--- config.mk ---
export PLATFORM = asap7
export DESIGN_NAME = bcd_count_ctrl_flat
export DESIGN_NICKNAME = d
export VERILOG_FILES = /design/src/rtl/bcd_count_ctrl_if.sv /design/src/rtl/bcd_count_ctrl.sv /design/src/flat_wrapper.sv
export SDC_FILE = /design/constraint.sdc
export NUM_CORES = 1
export LEC_CHECK = 0
export BUFFER_PORTS_ARGS = -buffer_cell BUFx2_ASAP7_75t_R
export CORE_MARGIN = 1
export CORE_UTILIZATION = 66
export CORNER = WC
export DETAILED_ROUTE_END_ITERATION = 7
export PLACE_DENSITY = 0.95
export REMOVE_ABC_BUFFERS = 1
export SYNTH_ARGS = -nofsm -noshare
export SYNTH_HDL_FRONTEND = slang
export SYNTH_SLANG_ARGS = --single-unit
--- constraint.sdc ---
# times in ps, capacitances in fF
create_clock -name CLOCK_50 -period 1750 [get_ports CLOCK_50]
set_input_delay 87.5 -clock CLOCK_50 [delete_from_list [all_inputs] [get_ports CLOCK_50]]
set_output_delay 87.5 -clock CLOCK_50 [all_outputs]
set_load 0.5 [all_outputs]
--- src/rtl/bcd_count_ctrl_if.sv ---
// Board-side bundle for the BCD count controller: debounced-input pins,
// preset/wrap switches, the datapath terminal count, and the strobes and
// status the controller returns. The controller takes the slave view.
interface bcd_count_ctrl_if;
  logic       btn_run_n;
  logic       btn_clr_n;
  logic       sw_load;
  logic [7:0] sw_preset;
  logic       sw_wrap;
  logic       tc;
  logic       cnt_en;
  logic       cnt_clr;
  logic       cnt_load;
  logic [7:0] load_val;
  logic [1:0] state;
  logic       preset_err;

  modport slave (
    input  btn_run_n, btn_clr_n, sw_load, sw_preset, sw_wrap, tc,
    output cnt_en, cnt_clr, cnt_load, load_val, state, preset_err
  );

  modport master (
    output btn_run_n, btn_clr_n, sw_load, sw_preset, sw_wrap, tc,
    input  cnt_en, cnt_clr, cnt_load, load_val, state, preset_err
  );
endinterface

--- src/rtl/bcd_count_ctrl.sv ---
// Sequencing controller for the two-digit BCD counter datapath.
//
//   state | meaning
//   ------+--------------------------------------------------------
//   IDLE  | stopped, prescaler held at 0, presets accepted
//   RUN   | prescaler advancing, cnt_en once per DIV cycles
//   PAUSE | prescaler frozen mid-second, presets accepted
//   DONE  | reached 99 with wrap disabled, waits for run or clear
//
// Button path: 2-flop sync -> debounce -> edge register -> FSM output
// register, so a clean press shows up DEB_CYCLES + 4 cycles later.
module bcd_count_ctrl #(
  parameter int DIV        = 50000000,
  parameter int DEB_CYCLES = 500000
) (
  input  logic              CLOCK_50,
  input  logic              KEY,
  bcd_count_ctrl_if.slave   bus
);

  localparam int PW = (DIV > 1) ? $clog2(DIV) : 1;
  localparam int DW = (DEB_CYCLES > 0) ? $clog2(DEB_CYCLES + 1) : 1;

  typedef enum logic [1:0] {
    S_IDLE  = 2'b00,
    S_RUN   = 2'b01,
    S_PAUSE = 2'b10,
    S_DONE  = 2'b11
  } state_t;

  // bit order for the conditioned inputs: {sw_load, btn_clr_n, btn_run_n}
  localparam logic [2:0] IN_IDLE = 3'b011;

  logic [2:0]    r_sync1;
  logic [2:0]    r_sync2;
  logic [2:0]    r_deb;
  logic [2:0]    r_deb_q;
  logic [DW-1:0] r_deb_cnt [0:2];
  logic          r_run_ev;
  logic          r_clr_ev;
  logic          r_load_ev;
  logic [PW-1:0] r_presc;
  state_t        r_state;
  logic          r_cnt_en;
  logic          r_cnt_clr;
  logic          r_cnt_load;
  logic [7:0]    r_load_val;
  logic          r_preset_err;

  logic          w_tick;
  logic          w_preset_ok;
  state_t        w_state_nxt;
  logic          w_cnt_en_nxt;
  logic          w_cnt_clr_nxt;
  logic          w_cnt_load_nxt;
  logic [7:0]    w_load_val_nxt;
  logic          w_preset_err_nxt;

  // Two-flop synchronizers for the asynchronous buttons and load switch.
  always_ff @(posedge CLOCK_50 or negedge KEY) begin
    if (!KEY) begin
      r_sync1 <= IN_IDLE;
      r_sync2 <= IN_IDLE;
    end else begin
      r_sync1 <= {bus.sw_load, bus.btn_clr_n, bus.btn_run_n};
      r_sync2 <= r_sync1;
    end
  end

  // Debounce: accept a new level only after DEB_CYCLES consecutive
  // disagreeing samples; any agreeing sample restarts the count.
  always_ff @(posedge CLOCK_50 or negedge KEY) begin
    if (!KEY) begin
      r_deb <= IN_IDLE;
      for (int i = 0; i < 3; i++) r_deb_cnt[i] <= '0;
    end else begin
      for (int i = 0; i < 3; i++) begin
        if (r_sync2[i] != r_deb[i]) begin
          if (r_deb_cnt[i] == DW'(DEB_CYCLES - 1)) begin
            r_deb[i]     <= r_sync2[i];
            r_deb_cnt[i] <= '0;
          end else begin
            r_deb_cnt[i] <= r_deb_cnt[i] + DW'(1);
          end
        end else begin
          r_deb_cnt[i] <= '0;
        end
      end
    end
  end

  // Edge stage: one-cycle events on press (falling) or load-switch rise.
  always_ff @(posedge CLOCK_50 or negedge KEY) begin
    if (!KEY) begin
      r_deb_q   <= IN_IDLE;
      r_run_ev  <= 1'b0;
      r_clr_ev  <= 1'b0;
      r_load_ev <= 1'b0;
    end else begin
      r_deb_q   <= r_deb;
      r_run_ev  <= r_deb_q[0] & ~r_deb[0];
      r_clr_ev  <= r_deb_q[1] & ~r_deb[1];
      r_load_ev <= ~r_deb_q[2] & r_deb[2];
    end
  end

  assign w_tick      = (r_state == S_RUN) && (r_presc == PW'(DIV - 1));
  assign w_preset_ok = (bus.sw_preset[7:4] <= 4'd9) && (bus.sw_preset[3:0] <= 4'd9);

  // Prescaler: advances in RUN, frozen in PAUSE and on the pausing cycle
  // itself so the partial second survives, zero everywhere else.
  always_ff @(posedge CLOCK_50 or negedge KEY) begin
    if (!KEY) begin
      r_presc <= '0;
    end else if (r_clr_ev) begin
      r_presc <= '0;
    end else begin
      case (r_state)
        S_RUN: begin
          if (r_run_ev)    r_presc <= r_presc;
          else if (w_tick) r_presc <= '0;
          else             r_presc <= r_presc + PW'(1);
        end
        S_PAUSE: r_presc <= r_presc;
        default: r_presc <= '0;
      endcase
    end
  end

  // FSM state and registered outputs.
  always_ff @(posedge CLOCK_50 or negedge KEY) begin
    if (!KEY) begin
      r_state      <= S_IDLE;
      r_cnt_en     <= 1'b0;
      r_cnt_clr    <= 1'b0;
      r_cnt_load   <= 1'b0;
      r_load_val   <= 8'h00;
      r_preset_err <= 1'b0;
    end else begin
      r_state      <= w_state_nxt;
      r_cnt_en     <= w_cnt_en_nxt;
      r_cnt_clr    <= w_cnt_clr_nxt;
      r_cnt_load   <= w_cnt_load_nxt;
      r_load_val   <= w_load_val_nxt;
      r_preset_err <= w_preset_err_nxt;
    end
  end

  // Next state and strobes; priority clr > load > run > tick, losers dropped.
  always_comb begin
    w_state_nxt      = r_state;
    w_cnt_en_nxt     = 1'b0;
    w_cnt_clr_nxt    = 1'b0;
    w_cnt_load_nxt   = 1'b0;
    w_load_val_nxt   = r_load_val;
    w_preset_err_nxt = r_preset_err;
    if (r_clr_ev) begin
      w_cnt_clr_nxt    = 1'b1;
      w_state_nxt      = S_IDLE;
      w_preset_err_nxt = 1'b0;
    end else if (r_load_ev && ((r_state == S_IDLE) || (r_state == S_PAUSE))) begin
      if (w_preset_ok) begin
        w_cnt_load_nxt = 1'b1;
        w_load_val_nxt = bus.sw_preset;
      end else begin
        w_preset_err_nxt = 1'b1;
      end
    end else if (r_run_ev) begin
      case (r_state)
        S_IDLE:  w_state_nxt = S_RUN;
        S_RUN:   w_state_nxt = S_PAUSE;
        S_PAUSE: w_state_nxt = S_RUN;
        default: w_state_nxt = S_IDLE;
      endcase
    end else if (w_tick) begin
      if (bus.tc && !bus.sw_wrap) w_state_nxt  = S_DONE;
      else                        w_cnt_en_nxt = 1'b1;
    end
  end

  assign bus.cnt_en     = r_cnt_en;
  assign bus.cnt_clr    = r_cnt_clr;
  assign bus.cnt_load   = r_cnt_load;
  assign bus.load_val   = r_load_val;
  assign bus.state      = r_state;
  assign bus.preset_err = r_preset_err;

endmodule

--- src/flat_wrapper.sv ---
// flat-port wrapper written by rule: the top's interface ports become plain ports
module bcd_count_ctrl_flat 
#(
  parameter int DIV        = 50000000,
  parameter int DEB_CYCLES = 500000
)
  (CLOCK_50, KEY, bus_btn_run_n, bus_btn_clr_n, bus_sw_load, bus_sw_preset, bus_sw_wrap, bus_tc, bus_cnt_en, bus_cnt_clr, bus_cnt_load, bus_load_val, bus_state, bus_preset_err);
  bcd_count_ctrl_if bus_i ();
  input  logic CLOCK_50;
  input  logic KEY;
  input wire logic [$bits(bus_i.btn_run_n)-1:0] bus_btn_run_n;
  input wire logic [$bits(bus_i.btn_clr_n)-1:0] bus_btn_clr_n;
  input wire logic [$bits(bus_i.sw_load)-1:0] bus_sw_load;
  input wire logic [$bits(bus_i.sw_preset)-1:0] bus_sw_preset;
  input wire logic [$bits(bus_i.sw_wrap)-1:0] bus_sw_wrap;
  input wire logic [$bits(bus_i.tc)-1:0] bus_tc;
  output wire logic [$bits(bus_i.cnt_en)-1:0] bus_cnt_en;
  output wire logic [$bits(bus_i.cnt_clr)-1:0] bus_cnt_clr;
  output wire logic [$bits(bus_i.cnt_load)-1:0] bus_cnt_load;
  output wire logic [$bits(bus_i.load_val)-1:0] bus_load_val;
  output wire logic [$bits(bus_i.state)-1:0] bus_state;
  output wire logic [$bits(bus_i.preset_err)-1:0] bus_preset_err;
  assign bus_i.btn_run_n = bus_btn_run_n;
  assign bus_i.btn_clr_n = bus_btn_clr_n;
  assign bus_i.sw_load = bus_sw_load;
  assign bus_i.sw_preset = bus_sw_preset;
  assign bus_i.sw_wrap = bus_sw_wrap;
  assign bus_i.tc = bus_tc;
  assign bus_cnt_en = bus_i.cnt_en;
  assign bus_cnt_clr = bus_i.cnt_clr;
  assign bus_cnt_load = bus_i.cnt_load;
  assign bus_load_val = bus_i.load_val;
  assign bus_state = bus_i.state;
  assign bus_preset_err = bus_i.preset_err;
  bcd_count_ctrl #(.DIV(DIV), .DEB_CYCLES(DEB_CYCLES)) u_core (.CLOCK_50(CLOCK_50), .KEY(KEY), .bus(bus_i));
endmodule
Word-level counts from Yosys, hierarchy flattened
Index checks and enable logic that the tools add are counted.
W data, S select, Z words.

operators by class
  mux-type cells = 28
  $add $sub $neg = 4
  divide/modulo/power cells = 0
  multiply operators = 0
  bitwise gates (word level) = 7
  equal/unequal tests = 13
  reduce and logical (&&, ||, !) cells = 18
  shift-type cells = 0
  order comparisons = 2

operators by type and width
  operator                 count
  $mux W19                 6
  $mux W26                 3
  $add A19 B1 Y19 const B  3
  $eq A19 B19 Y1 const B   3
  $pmux W26 S2             1
  $add A26 B1 Y26 const B  1
  $eq A26 B26 Y1 const B   1
  $mux W1                  12
  $mux W2                  5
  $reduce_and A2 Y1        5
  $le A4 B4 Y1 const B     2
  $ne A2 B1 Y1 const B     3
  $reduce_and A3 Y1        2
  $reduce_bool A3 Y1       2
  $logic_and A1 B1 Y1      4
  $not A1 Y1               4
  $pmux W2 S2              1
  $and A1 B1 Y1            3
  $ne A1 B1 Y1             3
  $ne A3 B3 Y1 const B     1
  $eq A2 B1 Y1 const B     1
  $eq A2 B2 Y1 const B     1
  $logic_not A2 Y1         1
  $reduce_bool A2 Y1       1
  3 further kinds          3

storage, ports and cells
  bits in latches = 0
  ROM bits = 0
  memories kept = 0
  flip-flop bits (word level) = 112
  RAM bits = 0

Longest topological paths before layout
Gate-level depths: netlist (run 1).

  depth after elaboration = 7
  mapped depth = 9

Worst setup path after synthesis (run 1)
OpenSTA, ideal clock, no wires.

  path kind = reg2reg
  from = register u_core.r_deb_cnt[19] (netlist name)
  to = register u_core.r_deb_cnt[37] (netlist name)
  arrival = 539.5 ps
  data required time = 1715.9 ps
  setup slack = 1176.4 ps
  library setup time = 34.1 ps
  buffers on the path = 0
  period minus slack after synthesis = 573.6 ps
  stages on the path, launching flop included = 7
  cells stage by stage = DFFASRHQNx1 > OR5x1 > OR5x1 > OR4x1 > OR4x1 > XOR2x2 > AND2x2

between the ends
  word-level cells in the longest chain between the ends = 3
  elaborated cells on any way between the ends = 4

ends and longest elaborated chain
  item                                               RTL line                                    RTL
  start: declaration                                 bcd_count_ctrl.sv:38                        logic [DW-1:0] r_deb_cnt [0:2];
  start signal: indexed assignment                   bcd_count_ctrl.sv:83                        r_deb_cnt[i] <= r_deb_cnt[i] + DW'(1);
  $add A19 B1 Y19 or $eq A19 B19 Y1 (tied branches)  bcd_count_ctrl.sv:83, bcd_count_ctrl.sv:79
  $mux W19 *                                         bcd_count_ctrl.sv:79                        if (r_deb_cnt[i] == DW'(DEB_CYCLES - 1)) begin
  $mux W19 *                                         bcd_count_ctrl.sv:78                        if (r_sync2[i] != r_deb[i]) begin

Every way passes the cells marked *; elsewhere a longest branch is shown, timed or not.
A chain may end at the register's enable or synchronous reset.

Worst setup path in the final report (run 1)
Ends and elaborated chain as after synthesis.

==> out/metrics.csv, run 1 <==
metric,value,unit
r2r_slack,1141,ps
pwr-share-comb,8.2,%
vias_per_cell,6.98,
timing.fmax,1640,MHz
die_h,12.9,um
drt-initial-drc-count,154,
postCtsSetupBuffers,0,
synth_top_area_cell,DFFASRHQNx1,
synth-seq-cells,112,
vias,5019,
netlist_instances,500,
route.m4.wl,124,um
power.share.clock,42.7,%
clk_pin_slew,51,ps
cp_max_fo,7,
yosysMostFrequentCell,DFFASRHQNx1,
overflow,0,
top_layer_used,M5,
initial_core_util,68.4,%
syn_avg_cell_area,0.156,um^2
period_share,34.8,%
arrival,681,ps
areaGrowthSynthToFinish,13.2,%
place_congestion,0.525,
grt_pass1_vias,4622,
yosysTopAreaCellShare,54.6,%
drc,0,
cts_tree,done,
core,114,um^2
async_flop_share,100,%
place_inst,697,
fin_worst_skew,10.1,ps
wl_per_cell,1.69,um
final_nets,651,
grt_pass1_wl,2.07,mm
ff_latch_area,42.5,um^2
htreeDepth,3,
hold_class,primary input to async pin,
switching_share,34.6,%
cts_sinks,112,
power_density,801,nW/um^2
irDropWorstVdd,749,uV
hold_viol_final,0,
synth_common_cells,"DFFASRHQNx1, AND3x1, INVx1, NAND2x1, OR3x1",
wl_m3,673,um
max_cap_viol_count,0,
grt_usage,9.42,%
rsz0062_at_grt,no,
dieArea,165,um^2
setup_viol,0,
yosysSeqAreaShare,54.6,%
p_switching,24.4,uW
wl_m2,392,um
antennaDiodeCount,0,
yosysWarnings,1,
synthTopCellsByArea,"DFFASRHQNx1, AND3x1, NAND2x1",
pin_count,29,
stdcell_count,719,
drtAntennaViolNets,0,
dr.pass1.iters,4,
p_int,45.3,uW
placed_area,85.6,um^2
place_hpwl,862,um
clkLatencyLatePin,102,ps
p_leak,0.830,uW
endpoint_kind,flop,
wl,1.22,mm
die-width,12.9,um
status,"complete, no violations",
fin_crit,609,ps
fin_util,77.4,%
critPathLaunchType,flop,
port-buffer-count,28,
drv_slew,0,
seqPwrFrac,49.1,%
cp_data_required_time,1822,ps
cts_root_buf,BUFx4,
finalSetupTns,0,ps
grt_max_degree,79,
max-slew-margin-rel,11.9,%
cts_buffer_depth,2,
path_class,flop to flop,
worstMarginPinSlew,282,ps
row_count,39,
cts_buffers,9,
multiInputGateArea,31.8,um^2
fillers,494,
design_area,88.1,um^2
synthesis.area,77.8,um^2
drive_gt1_share,20.0,%
ys_types,24,
ys.flop_type,DFFASRHQNx1,
ctsResizeCount,0,
[layout make-up]
| class | count | area share [%] |
|---|---|---|
| clock buffers | 11 | 1.21 |
| clock inverters | 5 | 1.13 |
| inverters | 45 | 2.27 |
| multi-input cells | 321 | 36.1 |
| flip-flops and latches | 112 | 48.2 |
| well taps | 78 | 2.58 |
| tie cells | 112 | 5.56 |
| repair buffers | 35 | 2.95 |
[cell families after synthesis]
kind of cell / share of synthesized area, %
flip-flops: 54.6
buffers and inverters: 4.53
XOR/XNOR: 3.71
other: 0.0562
AO/OA/AOI/OAI: 8.28
AND/OR/NAND/NOR: 28.9
[sequential cells by signal, summed over array words and instances, names as in the netlist, 2 cells and up]
| signal | flops |
|---|---|
| u_core.r_deb | 3 |
| u_core.r_presc | 26 |
| u_core.r_sync1 | 3 |
| u_core.r_deb_cnt | 57 |
| u_core.r_deb_q | 3 |
| u_core.bus.load_val | 8 |
| u_core.bus.state | 2 |
| u_core.r_sync2 | 3 |
[metal layers]
metal / vias up / GRT usage, %
M3: 365 / 20.1
M4: 39 / 3.00
M6: 0 / 0
M7: - / 0
M2: 2753 / 20.9
M5: 0 / 2.22
M1: 1862 / -
[metrics by stage]
stage / hold WS, ps / power (uW) / worst slack [ps]
floorplan: 44.7 / 39.3 / 1176
global placement: 68.5 / 41.2 / 1167
detailed placement: 68.4 / 41.3 / 1157
CTS: 1.96 / 70.6 / 1145
global route: 4.48 / 72.9 / 1133
finish: 7.22 / 70.5 / 1141
[worst paths after layout]
kind,from,endpoint,cells past startpoint
setup reg to reg,u_core.r_deb_cnt[19],u_core.r_deb_cnt[37],6
hold reg to reg,u_core.r_sync1[1],u_core.r_sync2[1],1
setup / recovery,u_core.r_deb_cnt[19],u_core.r_deb_cnt[37],6
min in group CLOCK_50,bus_sw_preset[0],u_core.bus.load_val[0],2
hold / removal,KEY,u_core.r_deb_cnt[35],1
max in group asynchronous,KEY,u_core.r_deb[1],2
[power groups by stage]
stage | clock (uW) | combinational, uW | sequential [uW]
floorplan | 0 | 3.54 | 35.8
global placement | 0 | 5.40 | 35.8
detailed placement | 0 | 5.44 | 35.8
CTS | 30.4 | 5.55 | 34.6
global route | 32.0 | 6.16 | 34.7
finish | 30.1 | 5.77 | 34.6
[what timing repair did]
item / 4_1_cts / 5_1_grt
hold buffers: 3 / 3
hold endpoints to repair: 3 / 3
setup endpoints to repair: 0 / 0
[critical path: stages (launching register included)]
cell	delay [ps]
DFFASRHQNx1	125
OR5x1	109
OR5x1	102
OR4x1	89
OR4x1	73
XOR2x2	54
AND2x2	28
[cell usage in the layout, fill, tap and decap left out, drive strengths merged]
master     netlist  final
AND3            65     65
OA211            9      9
BUF             21     46
NOR3             3      3
AO21            10     10
OR2             22     22
AOI211           1      1
NAND2           44     44
AND2            21     21
INV             45     48
AND4            10     10
OR3             35     35
XNOR2            2      2
XOR2            16     16
OR4             15     15
TIEHI            1    112
OAI21           27     27
OR5              9      9
CKINVDC          0      2
OA21             6      6
AND5             6      6
AOI21            5      5
NOR2            15     15
DFFASRHQN      112    112
Note: power is estimated with default switching activity, not from simulation.
==> run 2: changes to the inputs <==
Settings changed: ABC_AREA set to 1, CORE_UTILIZATION 66 to 56, PLACE_DENSITY 0.95 to 0.9.
Clock period 1750 ps to 520 ps, I/O delays scaled along.
==> run 2 against run 1 <==
  * Area after synthesis increased by 21%
  * Final cell count increased by 34%
  * Largest power group unchanged
  * Critical endpoint is now u_core.r_presc[14]
  * Via count increased by 20%
  * Register-to-register slack got worse by 1100 ps
  * Synthesized cell count increased by 34%
  * Global-route usage decreased by 0.63 points
  * Clock skew decreased by 2.0 ps
  * Clock power increased to 3.6 times the previous value
  * Largest cell class is now multi-input combinational cells
  * Sequential power increased to 3.6 times the previous value
  * Die area increased by 36%
==> out/metrics.csv, run 2 <==
metric,value,unit,change
arrival,566,ps,-115 ps
hold_depth,4,,
grt-busiest-layer,M2,,
cts_root_buf,BUFx4,,
endpoint_kind,flop,,
grt_usage,8.78,%,-0.63 points
row_count,47,,+21%
clk_pin_slew,46,ps,-5 ps
grt_max_degree,68,,-14%
synthesis.area,94.2,um^2,+21%
p_total,259,uW,+270%
yosysWarnings,1,,unchanged
syn_avg_cell_area,0.141,um^2,-9.6%
holdPathEnd,u_core.bus.load_val[6],,
areaGrowthSynthToFinish,15.4,%,
drc,0,,unchanged
rsz0062_at_grt,no,,
use_m2,20.6,%,-0.32 points
vias_per_cell,6.29,,-9.9%
place_hpwl,1.13,mm,+31%
cts_sinks,112,,unchanged
pin_count,29,,unchanged
wl_per_cell,1.61,um,-4.8%
drtAntennaViolNets,0,,unchanged
max-slew-margin-rel,50.5,%,+39 points
hold_ws,8.19,ps,+0.972 ps
final_cell_mix,"DFFASRHQNx1, TIEHIx1, INVx1",,
power_density,2380,nW/um^2,+200%
cts_tree,done,,
drv_slew,0,,unchanged
critPathLaunchType,flop,,
slowest_delay,142,ps,+17 ps
cts_buffers,9,,unchanged
synth_common_cells,"DFFASRHQNx1, INVx1, NOR2x1, NAND2x1, AND3x1",,
path_class,flop to flop,,
dr.pass1.iters,4,,unchanged
vias,6039,,+20%
core,164,um^2,+44%
place_inst,906,,+30%
timing.rr.start,u_core.bus.state[1],,
finalSetupTns,0,ps,unchanged
period_share,95.1,%,+60 points
synth-seq-cells,112,,unchanged
final_nets,876,,+35%
grt_pass1_wl,2.61,mm,+26%
synthTopCellsByArea,"DFFASRHQNx1, NOR2x1, NAND2x1",,
grt_pass1_vias,5815,,+26%
netlist_instances,670,,+34%
overflow,0,,unchanged
die_h,15.0,um,+16%
drt-initial-drc-count,87,,-44%
use_m4,1.50,%,-1.5 points
path_buf_inv,2,,+2
max_cap_viol_count,0,,unchanged
place_congestion,0.583,,+11%
cp_cell_sequence,INVx4 > NOR2x1 > NAND2x1 > NOR2x1 > NAND2x1 > NOR2x2 > OAI21x1 > BUFx3 > OAI21x1 > NOR2x2,,
cp_max_fo,16,,+9
hold_start,bus_sw_preset[6],,
htreeDepth,3,,unchanged
cp_slowest_cell,DFFASRHQNx1,,
r2r_slack,26,ps,-1116 ps
largest_register,u_core.r_deb_cnt,,
wl,1.55,mm,+27%
reg2reg_depth,10,,+4
antennaDiodeCount,0,,unchanged
setup_viol,0,,unchanged
timing.fmax,2020,MHz,+23%
clkLatencyLatePin,99,ps,-2 ps
dieArea,224,um^2,+36%
port-buffer-count,28,,unchanged
hold_class,primary input to flop,,
synth_top_area_cell,DFFASRHQNx1,,
status,"complete, no violations",,
placed_area,104,um^2,+21%
fin_crit,494,ps,-114 ps
yosysSeqAreaShare,45.1,%,-9.5 points
die-width,15.0,um,+16%
yosysTopAreaCellShare,45.1,%,-9.5 points
yosysMostFrequentCell,DFFASRHQNx1,,
worstMarginPinSlew,158,ps,-124 ps
ys_types,31,,+29%
stdcell_count,960,,+34%
largest_reg_flops,57,,unchanged
hold_viol_final,0,,unchanged
initial_core_util,57.5,%,-11 points
p_leak,1.09,uW,+32%
cts_buffer_depth,2,,unchanged
timing.rr.end,u_core.r_presc[14],,
drive_gt1_share,22.3,%,+2.3 points
irDropWorstVdd,1450,uV,+93%
fin_worst_skew,8.05,ps,-2.04 ps
critPathTopFamily,simple AND/OR/NAND/NOR gates,,
async_flop_share,100,%,unchanged
use_m3,18.7,%,-1.4 points
ys.flop_type,DFFASRHQNx1,,
design_area,109,um^2,+23%
cp_data_required_time,592,ps,-1231 ps
-- run 2: report_power, final --
part	internal, uW	total (uW)	switching (uW)	leakage [uW]
registers	122	124	2.44	0.220
clock network	41.8	108	65.9	0.0307
logic	9.99	26.6	15.8	0.840
-- run 2: worst min-delay path, stage by stage --
cell and delay, ps:
BUFx2 23, BUFx2 28, BUFx2 27, AO21x1 31
-- run 2: how the worst max path moves through the flow --
stage          cells after the start  slack, ps                 from            endpoint
5_1_grt                           10          6  u_core.bus.state[1]  u_core.r_presc[19]
2_1_floorplan                      9        -36  u_core.bus.state[1]  u_core.r_presc[14]
4_1_cts                           10         27  u_core.bus.state[1]  u_core.r_presc[14]
3_5_place_dp                      10         33  u_core.bus.state[1]  u_core.r_presc[14]
6_report                          10         26  u_core.bus.state[1]  u_core.r_presc[14]
3_3_place_gp                       8         46  u_core.bus.state[0]  u_core.r_presc[25]
-- run 2: stage by stage --
stage / utilization, % / worst slack (ps)
2_1_floorplan: - / -35.7
3_3_place_gp: 63.4 / 45.8
3_5_place_dp: 63.4 / 33.3
4_1_cts: 66.2 / 26.8
5_1_grt: 66.4 / 6.41
6_report: 66.4 / 25.5
-- run 2: cell type report --
cell class,count,area (um^2)
Clock inverter,4,0.642
Timing Repair Buffer,80,6.01
Sequential cell,112,42.5
Fill cell,789,55.1
Tie cell,112,4.90
Multi-Input combinational cell,441,45.4
Tap cell,94,2.74
Clock buffer,12,1.37
Inverter,105,5.15
-- run 2: logic make-up after synthesis --
kind of cell           after synthesis  synth area share, %
buffers and inverters              116                 6.69
AND/OR/NAND/NOR                    344                 36.9
flip-flops                         112                 45.1
XOR/XNOR                             6                 1.02
AO/OA/AOI/OAI                       91                 10.3
other                                1               0.0464
-- run 2: routing by layer --
metal	routed length [um]	vias to the layer above
M7	0	-
M6	0	0
M5	21	0
M4	135	21
M3	810	294
M2	580	3343
M1	-	2381
-- run 2: what timing repair did --
item                      4_1_cts  5_1_grt
setup buffers                   0        0
hold endpoints to repair       79        3
hold buffers                   35        3
